<file path="config.mk">
export PLATFORM = ihp-sg13g2
export DESIGN_NAME = writeback_queue
export DESIGN_NICKNAME = d
export VERILOG_FILES = /design/src/rtl/aap_defs.sv /design/src/rtl/wb_fifo_2w2r.sv /design/src/rtl/writeback_queue.sv
export SDC_FILE = /design/constraint.sdc
export NUM_CORES = 1
export LEC_CHECK = 0
export ABC_AREA = 1
export BUFFER_PORTS_ARGS = -buffer_cell sg13g2_buf_2
export CAP_MARGIN = 0
export CORE_MARGIN = 18
export CORE_UTILIZATION = 45
export CTS_BUF_LIST = sg13g2_buf_16
export DETAILED_ROUTE_END_ITERATION = 12
export PLACE_DENSITY = 0.72
export SLEW_MARGIN = 25
export SYNTH_ARGS = -nofsm -noshare
export SYNTH_HDL_FRONTEND = slang
export SYNTH_HIERARCHICAL = 1
export SYNTH_SLANG_ARGS = --single-unit
</file>
<file path="constraint.sdc">
create_clock -name clock -period 2 [get_ports clock]
set_clock_uncertainty 0.15 [all_clocks]
set_input_delay 0.6 -clock clock [delete_from_list [all_inputs] [get_ports clock]]
set_output_delay 0.6 -clock clock [all_outputs]
set_load 0.02 [all_outputs]
</file>
<file path="src/rtl/aap_defs.sv">
// rtl/aap_defs.sv - shared writeback widths and queue entry layout
package aap_defs;
    localparam int AAP_DATA_W = 8;
    localparam int AAP_ADDR_W = 2;
    localparam int AAP_NREGS  = 1 << AAP_ADDR_W;
    localparam int AAP_DEPTH  = 4;

    typedef struct packed {
        logic                  valid;
        logic [AAP_ADDR_W-1:0] addr;
        logic [AAP_DATA_W-1:0] data;
    } wb_entry_t;
endpackage

</file>
<file path="src/rtl/wb_fifo_2w2r.sv">
// rtl/wb_fifo_2w2r.sv - two-push/two-pop circular buffer with occupancy count
module wb_fifo_2w2r #(
    parameter int WIDTH = 11,
    parameter int DEPTH = 4,
    localparam int PW = $clog2(DEPTH),
    localparam int CW = PW + 1
) (
    input  logic                   clock,
    input  logic                   reset_n,
    input  logic [1:0]             push_n,
    input  logic [WIDTH-1:0]       push_data0,
    input  logic [WIDTH-1:0]       push_data1,
    input  logic [1:0]             pop_n,
    output logic [WIDTH-1:0]       head_data0,
    output logic [WIDTH-1:0]       head_data1,
    output logic [CW-1:0]          count,
    output logic [DEPTH-1:0]       entry_valid,
    output logic [DEPTH*WIDTH-1:0] entry_data
);
    logic [WIDTH-1:0] mem [DEPTH];
    logic [PW-1:0]    head, tail, head_p1, tail_p1;
    logic [DEPTH-1:0] valid_q, valid_d;

    assign head_p1 = head + PW'(1);
    assign tail_p1 = tail + PW'(1);

    // Popped and pushed slots never coincide: the caller only pushes into free slots.
    always_comb begin
        valid_d = valid_q;
        if (pop_n != 2'd0)  valid_d[head]    = 1'b0;
        if (pop_n == 2'd2)  valid_d[head_p1] = 1'b0;
        if (push_n != 2'd0) valid_d[tail]    = 1'b1;
        if (push_n == 2'd2) valid_d[tail_p1] = 1'b1;
    end

    always_ff @(posedge clock or negedge reset_n) begin
        if (!reset_n) begin
            head    <= '0;
            tail    <= '0;
            count   <= '0;
            valid_q <= '0;
        end else begin
            head    <= head + PW'(pop_n);
            tail    <= tail + PW'(push_n);
            count   <= count + CW'(push_n) - CW'(pop_n);
            valid_q <= valid_d;
        end
    end

    always_ff @(posedge clock) begin
        if (push_n != 2'd0) mem[tail]    <= push_data0;
        if (push_n == 2'd2) mem[tail_p1] <= push_data1;
    end

    assign head_data0  = mem[head];
    assign head_data1  = mem[head_p1];
    assign entry_valid = valid_q;

    for (genvar i = 0; i < DEPTH; i++) begin : g_flat
        assign entry_data[i*WIDTH +: WIDTH] = mem[i];
    end
endmodule

</file>
<file path="src/rtl/writeback_queue.sv">
// rtl/writeback_queue.sv - in-order writeback queue feeding the register file write ports
module writeback_queue
    import aap_defs::*;
#(
    parameter int DATA_W = AAP_DATA_W,
    parameter int ADDR_W = AAP_ADDR_W,
    parameter int DEPTH  = AAP_DEPTH
) (
    input  logic                     clock,
    input  logic                     reset_n,
    input  logic                     a_valid,
    input  logic [ADDR_W-1:0]        a_addr,
    input  logic [DATA_W-1:0]        a_data,
    input  logic                     b_valid,
    input  logic [ADDR_W-1:0]        b_addr,
    input  logic [DATA_W-1:0]        b_data,
    output logic                     in_ready,
    input  logic                     wb_hold,
    output logic [ADDR_W-1:0]        wr1,
    output logic [DATA_W-1:0]        wr1_data,
    output logic                     wr1_enable,
    output logic [ADDR_W-1:0]        wr2,
    output logic [DATA_W-1:0]        wr2_data,
    output logic                     wr2_enable,
    output logic [(1<<ADDR_W)-1:0]   pend_mask,
    output logic                     empty
);
    localparam int CW = $clog2(DEPTH) + 1;
    localparam int EW = 1 + ADDR_W + DATA_W;

    typedef struct packed {
        logic              valid;
        logic [ADDR_W-1:0] addr;
        logic [DATA_W-1:0] data;
    } entry_t;

    entry_t               a_ent, b_ent, push0, h0, h1;
    logic [1:0]           push_n, pop_n;
    logic [CW-1:0]        count;
    logic [DEPTH-1:0]     entry_valid;
    logic [DEPTH*EW-1:0]  entry_data;

    assign a_ent = '{valid: 1'b1, addr: a_addr, data: a_data};
    assign b_ent = '{valid: 1'b1, addr: b_addr, data: b_data};

    // Two free slots are always demanded, so a full pair can never overflow.
    assign in_ready = (count <= CW'(DEPTH - 2));
    assign push_n   = in_ready ? ({1'b0, a_valid} + {1'b0, b_valid}) : 2'd0;
    assign push0    = a_valid ? a_ent : b_ent;

    assign wr1_enable = !wb_hold && (count != '0) && h0.valid;
    assign wr2_enable = !wb_hold && (count >= CW'(2)) && h1.valid;
    assign pop_n      = {1'b0, wr1_enable} + {1'b0, wr2_enable};

    assign wr1      = wr1_enable ? h0.addr : '0;
    assign wr1_data = wr1_enable ? h0.data : '0;
    assign wr2      = wr2_enable ? h1.addr : '0;
    assign wr2_data = wr2_enable ? h1.data : '0;
    assign empty    = (count == '0);

    wb_fifo_2w2r #(.WIDTH(EW), .DEPTH(DEPTH)) u_fifo (
        .clock       (clock),
        .reset_n     (reset_n),
        .push_n      (push_n),
        .push_data0  (push0),
        .push_data1  (b_ent),
        .pop_n       (pop_n),
        .head_data0  (h0),
        .head_data1  (h1),
        .count       (count),
        .entry_valid (entry_valid),
        .entry_data  (entry_data)
    );

    always_comb begin
        entry_t e;
        pend_mask = '0;
        for (int i = 0; i < DEPTH; i++) begin
            e = entry_data[i*EW +: EW];
            if (entry_valid[i] && e.valid) pend_mask[e.addr] = 1'b1;
        end
    end
endmodule

</file>
# Yosys cells after proc, flatten, opt, wreduce, memory -nomap -nowiden
# Memory sizes are Yosys's and may differ from the RTL's.
# Index checks and enable logic that the tools add are counted.
# totals
ramBits	40
word_cells	97
memories	1
ff_bits	11
# mem_list
memory	depth	width	read_ports	rd_clocked_by_memory_dff	write_ports	line_no	text
u_fifo.mem	4	10	6	0	2	wb_fifo_2w2r.sv:20	logic [WIDTH-1:0] mem [DEPTH];
# op_classes
muxes	34
n_eq_ne	2
bitwise_logic	9
n_lt_le_gt_ge	18
add_sub_neg	8
n_reduce_logical	21
# ops
cell	count
2-to-1 mux 4 bit	8
< comparator 2 x 3 -> 1 bit (second input constant)	8
OR 4 bit	5
demux 1 bit (select 2 bit)	8
greater-or-equal comparator 2 x 1 -> 1 bit (second input constant)	8
2-to-1 mux 8 bit	2
2-to-1 mux 1 bit	12
logical AND 1 bit	10
2-to-1 mux 10 bit	1
bitwise AND 4 bit	2
NOT 4 bit	2
logical AND 1 bit (second input constant)	6
2-to-1 mux 2 bit	3
adder 1 x 1 -> 2 bit	2
adder 2 x 1 -> 2 bit (second input constant)	2
adder 2 bit	2
== test 2 bit (second input constant)	2
nonzero test 2 bit	2
adder 3 x 2 -> 3 bit	1
greater-or-equal comparator 3 x 2 -> 1 bit (second input constant)	1
less-or-equal comparator 3 x 2 -> 1 bit (second input constant)	1
zero test 3 bit	1
nonzero test 3 bit	1
subtractor 3 x 2 -> 3 bit	1
zero test 1 bit	1

# Depth between registers and ports, before layout
# Gate-level depths: netlist of run 1.
# logic_depth
depth_word	13
mapped_depth	15
mapped_depth_nobuf	14

# Hierarchy
# Netlist of run 1, hierarchy kept.
# by_module_without_submodules
mod	area_per_inst_um2	cells_each	seq_area_each_um2	instances
wb_fifo_2w2r	5687.4	400	2694.4	1
writeback_queue	1001.5	96	0.0	1

# Worst setup path after synthesis of run 1
# No wires, ideal clock.
# synth_timing
path_kind	reg2reg
from	register, netlist name u_fifo/head[0]
to	register u_fifo.count[2]
path_stages_with_launch	13
required_time_ns	1.727
arrival_ns	1.592
setup_slack_ns	0.134
synth_period_minus_slack_ns	1.866
path_buffers	1
path_cell_list	dfrbpq_1 -> nor2b_1 -> buf_1 -> a22oi_1 -> nand2_1 -> inv_2 -> nor2_2 -> nor2b_1 -> a21oi_1 -> xnor2_1 -> nor2_1 -> a21oi_1 -> xnor2_1
# synth_lines
item	line_no	text
to (signal assigned)	wb_fifo_2w2r.sv:45	count <= count + CW'(push_n) - CW'(pop_n);
to (decl)	wb_fifo_2w2r.sv:16	output logic [CW-1:0] count,

# Worst setup path in the final report of run 1
# layout_timing
from	register u_fifo.head[1]
to	output wr2_data[5]
# layout_between
elab_chain_cells	3
# layout_rtl
item	line_no	text
from (decl)	wb_fifo_2w2r.sv:21	logic [PW-1:0] head, tail, head_p1, tail_p1;
from (signal assigned)	wb_fifo_2w2r.sv:43	head <= head + PW'(pop_n);
adder 2 x 1 -> 2 bit	wb_fifo_2w2r.sv:24	assign head_p1 = head + PW'(1);
memory (4 x 10 bit)	n/a	
2-to-1 mux 8 bit	writeback_queue.sv:58	assign wr2_data = wr2_enable ? h1.data : '0;
to (decl)	writeback_queue.sv:23	output logic [DATA_W-1:0] wr2_data,
# No other way between the ends.

==> impl_metrics.ini, run 1 <==
[status]
status = finished clean

[timing]
fmax_mhz = 501
maxSlewViolCount = 0
grt_setup_unrepaired = true
setup_viol = 0
finalSetupTns_ns = 0
tightest_slew_ns = 0.237
layout_min_cycle_time_ns = 1.99
drv_fanout = 0
min_period_over_period_pct = 99.7
relSlewSlack_pct = 90.5
hold_viol_final = 0

[cells_and_area]
final_cells = 647
fin_nets = 673
final_core_util_pct = 57.6
drive_gt1_share_pct = 20.1
area_delta_synth_final_pct = 26.5
stdcell_area_um2 = 8470
antenna_cells = 0

[routing]
vias = 3881
wl_per_cell_um = 25.2
wl_metal4_um = 727
wl_metal2_mm = 8.68
firstDrtPassIters = 4
viasPerCell = 6.00
drc = 0
route.metal3.wl_mm = 6.86
antenna_left = 0
drt-total-wl_mm = 16.3
drt-initial-drc-count = 242

[global_route]
grt_pass1_wl_mm = 25.1
gr-usage-all-layers_pct = 8.93
first_global_vias = 3822
grt_overflow = 0
antenna_found_initial = 0
grt_start_max_net_pins = 9

[job]
maxCapViolations = 0

[setup_path]
worstSetupPathType = flop to output port
required_ns = 1.25
critical_path_arrival_ns = 1.24
crit_path_end_kind = output port
cp_max_fo = 5
cp-start-kind = flop

[clock_tree]
cts_buffers = 9
cts.htree.levels = 3
clk_pin_slew_ns = 0.02
clock_sinks = 55
clk_latency_ns = 0.16
cts-root-buf = buf_16
tritoncts = done
cts.path.max_buffers = 2

[logic_synthesis]
ys_seq_elements = 55
synth_area_leaders = dfrbpq_1 40%, a22oi_1 11%, nand2_1 9.9%
ys_types = 28
netlist_top_cells_count = 91 x nand2_1, 67 x a22oi_1, 55 x dfrbpq_1
synth_area_per_cell_um2 = 13.5
ys.flop_type = dfrbpq_1
synthCells = 496
yosys_warnings = 4
synth_top_area_share_pct = 40.3
synth_area_um2 = 6690
synth_largest_area_cell = dfrbpq_1
yosysMostFrequentCell = nand2_1
ys_seq_area_share_pct = 40.3

[power]
power_frac_seq_pct = 40.2
p_int_uw = 4210
switching_share_pct = 33.2
power_density_nw_per_um2 = 744
switchingPower_uw = 2090
power_leakage_uw = 0.433
p_comb_share_pct = 44.3
clkPwrFrac_pct = 15.5
vdd_drop_max_mv = 15.2

[floorplan]
tap_cells = 0
num_rows = 32
die_area_um2 = 24900
die_height_um = 158
coreArea_um2 = 14700
io_pins = 53
die_x_um = 158
initial_core_util_pct = 45.6

[placed_design]
hpwl_mm = 12.3
port_buffers = 52
globalplace.congestion = 0.496
dp_cells = 626
postPlaceCellArea_um2 = 7770

[hold_path]
hold_class = flop to flop
-- worst max-delay path, cell delays in order (launching register included) --
cell	delay, ns
dfrbpq_2	0.20
buf_1	0.08
nor2_2	0.11
a22oi_1	0.10
nand2_1	0.06
nor2b_2	0.11
nand2b_2	0.13
buf_2	0.14
nor2b_2	0.05
buf_2	0.10
-- worst paths after layout --
path                                  startpoint                    end  slack, ns  depth (start not counted)
max                               u_fifo/head[1]            wr2_data[5]      0.006                          9
min                        u_fifo/entry_valid[1]  u_fifo/entry_valid[1]       0.15                          2
max reg2reg                       u_fifo/head[1]        u_fifo/count[2]       0.17                         12
min reg2reg                u_fifo/entry_valid[1]  u_fifo/entry_valid[1]       0.15                          2
max in group asynchronous                reset_n  u_fifo/entry_valid[3]       0.94                          2
min in group asynchronous                reset_n        u_fifo/count[0]       0.51                          1
-- area by class of cell --
cell class	count	area [µm²]
clock buffers	9	408
clock inverters	1	5.44
fillers	860	6220
inverters	54	312
multi-input cells	357	3400
flip-flops and latches	55	2700
tie cells	52	377
repair buffers	119	1260
-- routing by layer --
layer   track usage [%]  up-vias  share of wire (%)
Metal1                -     1964                  -
Metal2             22.5     1767                 53
Metal3             13.8      145                 42
Metal4            0.443        5                4.5
Metal5                0        -               0.24
-- state kept, by name, summed over array words and instances (netlist names) --
signal,flops
u_fifo/count,3
u_fifo/entry_valid,4
u_fifo/head,2
u_fifo/mem,44
u_fifo/tail,2
-- timing repair --
item	CTS	global route
hold buffers	0	0
pin swaps	0	3
setup buffers	3	8
gates resized for setup	12	20
cloned	0	0
setup endpoints to repair	19	26
-- cells by family after synthesis --
kind of cell           after synthesis  share of synthesized area (%)
AO/OA/AOI/OAI                      141                           21.0
XOR/XNOR                            12                           2.60
buffers and inverters               82                           8.90
flip-flops                          55                           40.3
multiplexers                        10                           2.71
other                                2                          0.217
AND/OR/NAND/NOR                    194                           24.2
-- power by group through the flow --
stage	clock network [µW]	logic [µW]	registers [µW]
floorplan	0	1830	2420
detailed placement	0	2500	2530
global placement	0	2430	2510
global route	1030	3050	2580
CTS	993	2550	2530
finish	977	2790	2530
-- per-stage QoR --
stage	total power (µW)	setup WS, ns	hold WS [ns]
after floorplan	4250	0.134	0.122
after global placement	4950	-0.00570	0.138
after detailed placement	5030	-0.0830	0.139
after CTS	6080	0.0129	0.148
after global routing	6660	-0.0807	0.169
final	6300	0.00582	0.149
-- cell usage in the layout, fill, tap and decap left out, drive strengths merged --
cell type  count
a21o           1
a21oi         27
a22oi         67
buf          128
dfrbpq        55
inv           55
mux2          10
nand2         93
nand2b        14
nand3          6
nand4          1
nor2          37
nor2b         26
nor3          17
o21ai         46
tiehi         52
xnor2          9
xor2           3
Note: power is estimated with default switching activity, not from simulation.
==> inputs of run 2 (changes only) <==
ABC_AREA = not set   (was 1)
==> run 2 against run 1 <==
  * Final cell count is 25% lower
  * Synthesized cell count is 27% lower
  * Flip-flop and latch count stayed put
  * Clock power is 0.8% lower
  * Highest routed layer is now Metal4
  * Global-route usage is 1.9 points lower
  * Largest cell class unchanged
  * Worst setup slack better by 0.085 ns
  * Routed wire length is 21% lower
  * Total power is 4.5% lower
  * Combinational power is 14% lower
==> impl_metrics.ini, run 2 <==
[clock_tree]
clock_sinks = 55
tritoncts = done
cts.htree.levels = 3
cts_buffers = 9
cts.path.max_buffers = 2
cts-root-buf = buf_16
clk_pin_slew_ns = 0.02
ctsHoldBuffers = 0
clk_latency_ns = 0.16

[floorplan]
initial_core_util_pct = 45.8
die_height_um = 159
die_x_um = 159
num_rows = 32
io_pins = 53
tap_cells = 0
die_area_um2 = 25200
coreArea_um2 = 14800

[placed_design]
port_buffers = 52
postPlaceCellArea_um2 = 7690
globalplace.congestion = 0.492
hpwl_mm = 9.96

[cells_and_area]
area_delta_synth_final_pct = 19.9
antenna_cells = 0
largest_register_ffs = 44
final_cell_mix = 58 x buf_2, 53 x mux2_1, 52 x tiehi, 52 x dfrbpq_1, 33 x nand2_1
drive_gt1_share_pct = 19.1
largest_register = u_fifo/mem
stdcell_area_um2 = 8130
final_common_cell = buf_2
fill_cells = 805
fin_nets = 514

[logic_synthesis]
ys_seq_elements = 55
synth_area_per_cell_um2 = 18.8
synth_top_area_share_pct = 39.7
netlist_top_cells_count = 55 x dfrbpq_1, 53 x mux2_1, 33 x nand2_1
ys_types = 33
synth_area_um2 = 6780
synthCells = 360
synth_largest_area_cell = dfrbpq_1
ys.flop_type = dfrbpq_1
yosys_warnings = 4
ys_seq_area_share_pct = 39.7
synth_area_leaders = dfrbpq_1 40%, mux2_1 14%, mux4_1 12%
yosysMostFrequentCell = dfrbpq_1

[routing]
wl_metal2_mm = 6.97
drt-total-wl_mm = 12.9
antenna_left = 0
drt-initial-drc-count = 138
viasPerCell = 5.99
drc = 0
route.metal3.wl_mm = 5.83
wl_per_cell_um = 26.5
vias = 2921
firstDrtPassIters = 4
wl_metal4_um = 122

[timing]
timing.hold.ws_ns = 0.179
fmax_mhz = 524
layout_min_cycle_time_ns = 1.91
maxSlewViolCount = 0
min_period_over_period_pct = 95.5
drv_fanout = 0
relSlewSlack_pct = 88.8
setup_viol = 0
grt_setup_unrepaired = false
tightest_slew_ns = 0.282
hold_viol_final = 0
finalSetupTns_ns = 0

[power]
switching_share_pct = 28.5
p_int_uw = 4300
vdd_drop_max_mv = 7.78
p_total_uw = 6010
clkPwrFrac_pct = 16.1
switchingPower_uw = 1720
power_frac_seq_pct = 43.8
p_comb_share_pct = 40.1
power_leakage_uw = 0.470
power_density_nw_per_um2 = 740

[setup_path]
r2r-start = u_fifo/head[1]
required_ns = 1.25
crit_path_end_kind = output port
critical_path_arrival_ns = 1.16
crit_path_start = wb_hold
cp-start-kind = input pin
worstSetupPathType = input pin to output port
cp_max_fo = 8

[status]
status = finished clean

[global_route]
grt_pass1_wl_mm = 20.4
antenna_found_initial = 0
gr-usage-all-layers_pct = 7.00
grt_start_max_net_pins = 9
first_global_vias = 3110
grt_overflow = 0

[hold_path]
hold_class = flop to flop
hp-start = u_fifo/mem[1][7]

[job]
maxCapViolations = 0
## run 2: changes by cell type after synthesis, sizes merged, moves of 5 or more
cell / change
and2: +22
nor3: -9
inv: -47
nor2: -29
nand2: -59
nand3: -6
or3: +5
nand4: +10
nand2b: -10
mux4: +22
a22oi: -67
o21ai: -16
mux2: +45
## run 2: final cells by class
type,instances,area (µm²),share of cell area [%]
inverter,7,39.9,0.491
clock buffer,9,408,5.02
multi-input combinational,272,3720,45.7
sequential,55,2700,33.2
timing repair buffer,92,884,10.9
clock inverter,1,5.44,0.0669
tie,52,377,4.64
## run 2: power by group through the flow
stage | clock network (µW) | registers [µW] | logic (µW)
after floorplan | 0 | 2480 | 1960
after global placement | 0 | 2630 | 2350
after detailed placement | 0 | 2630 | 2390
after CTS | 984 | 2630 | 2410
after global routing | 1020 | 2700 | 2620
final | 969 | 2640 | 2410
## run 2: critical path, stage by stage
cell and delay (ns):
buf_2 0.07, nor3_2 0.15, buf_8 0.13, and2_1 0.10, buf_2 0.10
## run 2: kinds of logic after synthesis
family | share of synthesized area (%)
xor+xnor | 3.00
mux | 27.1
simple gates | 17.0
compound gates | 7.68
flops | 39.7
buf+inv | 5.27
other cells | 0.214
## run 2: layer usage
metal	up-vias	track usage (%)	part of all wire [%]
Metal5	-	0	0
Metal4	0	0	0.94
Metal3	33	11.3	45
Metal2	1335	17.5	54
Metal1	1553	-	-
## run 2: final timing paths
kind	endpoint	slack (ns)	depth (start not counted)
setup / recovery	wr1_data[4]	0.09	5
hold / removal	u_fifo/mem[1][7]	0.18	1
setup reg to reg	u_fifo/count[1]	0.26	10
hold reg to reg	u_fifo/mem[1][7]	0.18	1
max in group asynchronous	u_fifo/entry_valid[3]	0.91	2
min in group asynchronous	u_fifo/count[2]	0.48	1
## run 2: timing repair
item | in CTS | in global routing
setup buffers | 0 | 1
gates resized for setup | 2 | 4
endpoints found under the setup margin | 5 | 19
pin swaps | 0 | 1
## run 2: per-stage QoR
stage	utilization, %	std cells	setup WS, ns
after floorplan	-	410	0.0866
after global placement	52.0	477	0.0982
after detailed placement	52.0	477	0.0607
after CTS	54.8	487	0.0174
after global routing	54.9	488	0.0205
final	54.9	488	0.0908
==> inputs of run 3 (changes only) <==
PLACE_DENSITY = 0.65   (was 0.72)
==> run 3 against run 2 <==
  * Hold slack better by 0.0015 ns
  * Utilization is essentially flat
  * Maximum frequency barely moved
  * Final cell count rose by 0.41%
  * Routed wire length is 1.6% higher
  * Total power is 0.44% higher
  * Worst setup slack improved by 0.0015 ns
  * Clock-buffer cell count unchanged
  * Final area barely moved
  * Sequential share of layout area hardly changed
  * Register-to-register slack better by 0.02 ns
  * Global-route usage rose by 0.13 points
==> impl_metrics.ini, run 3 (same netlist as run 2, synthesis figures left out) <==
[routing]
firstDrtPassIters = 4
highest_layer = Metal4
antenna_left = 0
drt-initial-drc-count = 117
wl_metal2_mm = 6.69
drc = 0
wl_metal4_um = 475
route.metal3.wl_mm = 5.97
drt-total-wl_mm = 13.1
wl_per_cell_um = 26.8
vias = 2951
viasPerCell = 6.02

[clock_tree]
clk_pin_slew_ns = 0.02
cts.path.max_buffers = 2
tritoncts = done
cts_setup_buffers = 0
ctsHoldBuffers = 0
clk_latency_ns = 0.16
cts-root-buf = buf_16
cts_buffers = 9
cts.htree.levels = 3
clock_sinks = 55

[timing]
finalSetupTns_ns = 0
layout_min_cycle_time_ns = 1.91
hold_viol_final = 0
drv_fanout = 0
fmax_mhz = 524
tightest_slew_ns = 0.282
maxSlewViolCount = 0
relSlewSlack_pct = 88.7
grt_setup_unrepaired = false
setup_viol = 0
min_period_over_period_pct = 95.4

[floorplan]
tap_cells = 0
io_pins = 53
coreArea_um2 = 14800
die_x_um = 159
num_rows = 32
initial_core_util_pct = 45.8
die_height_um = 159
die_area_um2 = 25200

[global_route]
antenna_found_initial = 0
grt_pass1_wl_mm = 20.7
grt_overflow = 0
first_global_vias = 3139
gr-usage-all-layers_pct = 7.13
grt_start_max_net_pins = 9

[job]
maxCapViolations = 0

[setup_path]
critical_path_arrival_ns = 1.16
crit_end = wr1_data[5]
crit_path_start = u_fifo/head[0]
reg2reg_to = u_fifo/count[1]
r2r-start = u_fifo/head[1]
cp_max_fo = 8
r2r_slack_ns = 0.28
crit_path_end_kind = output port
worstSetupPathType = flop to output port
cp-start-kind = flop
required_ns = 1.25
worst_r2r_path_depth = 10

[cells_and_area]
antenna_cells = 0
area_delta_synth_final_pct = 20.0
fill_cells = 806
seq_area_um2 = 2700
final_cell_mix = 60 x buf_2, 53 x mux2_1, 52 x tiehi
fin_nets = 516
drive_gt1_share_pct = 20.0
largest_register = u_fifo/mem
largest_register_ffs = 44
final_common_cell = buf_2
final_cells = 490
multi_input_area_um2 = 3720

[power]
power_density_nw_per_um2 = 742
power_frac_seq_pct = 43.6
vdd_drop_max_mv = 16.0
clkPwrFrac_pct = 16.1
p_int_uw = 4310
power_leakage_uw = 0.468
switchingPower_uw = 1730
p_comb_share_pct = 40.3
switching_share_pct = 28.6

[placed_design]
hpwl_mm = 10.1
port_buffers = 52
globalplace.congestion = 0.494
dp_cells = 480

[hold_path]
hold_class = flop to flop

[status]
status = finished clean
-- run 3: changes by cell type in the layout (fill, tap and decap cells not counted), sizes merged --
cell / previous run / this run
buf: 101 / 103
-- run 3: worst min-delay path by stage --
stage                     startpoint               endpoint  slack, ns  depth (start not counted)
3_3_place_gp   u_fifo/entry_valid[1]  u_fifo/entry_valid[1]       0.17                          2
6_report            u_fifo/mem[1][5]       u_fifo/mem[1][5]       0.18                          1
3_5_place_dp   u_fifo/entry_valid[1]  u_fifo/entry_valid[1]       0.17                          2
2_1_floorplan  u_fifo/entry_valid[3]  u_fifo/entry_valid[3]       0.14                          2
4_1_cts             u_fifo/mem[1][1]       u_fifo/mem[1][1]       0.18                          1
5_1_grt        u_fifo/entry_valid[1]  u_fifo/entry_valid[1]       0.19                          2
-- run 3: timing repair --
| action | CTS | global route |
|---|---|---|
| cloned | 0 | 0 |
| endpoints found under the setup margin | 7 | 16 |
| gates resized for setup | 2 | 9 |
-- run 3: power by group through the flow --
stage               logic (µW)  clock network (µW)  registers [µW]
floorplan                 1960                   0            2480
global placement          2380                   0            2620
detailed placement        2410                   0            2640
CTS                       2430                 986            2630
global route              2660                1020            2700
finish                    2440                 972            2630
-- run 3: metal layers --
layer   vias to the layer above  global-route usage, %
Metal1                     1559                      -
Metal2                     1330                   17.5
Metal3                       62                   11.6
Metal4                        0                  0.125
Metal5                        -                      0
-- run 3: stage by stage --
stage / utilization, % / power [µW] / area (µm²) / setup WS (ns) / hold WS (ns)
after detailed placement: 51.9 / 5040 / 7680 / 0.0455 / 0.172
after floorplan: - / 4450 / 7150 / 0.0866 / 0.144
after global routing: 55.0 / 6380 / 8140 / 0.00346 / 0.194
after global placement: 51.9 / 5000 / 7680 / 0.0621 / 0.170
after CTS: 54.7 / 6040 / 8100 / 0.0435 / 0.180
final: 55.0 / 6040 / 8140 / 0.0923 / 0.180
-- run 3: critical path, cell delays in order (launching register included) --
cell	delay, ns
dfrbpq_1	0.24
buf_4	0.15
buf_4	0.16
mux4_1	0.27
and2_1	0.08
buf_2	0.09
-- run 3: area by class of cell --
| class | count | area share, % |
|---|---|---|
| Clock buffer | 9 | 5.02 |
| Clock inverter | 1 | 0.0669 |
| Inverter | 7 | 0.491 |
| Multi-Input combinational cell | 272 | 45.7 |
| Sequential cell | 55 | 33.2 |
| Tie cell | 52 | 4.64 |
| Timing Repair Buffer | 94 | 10.9 |
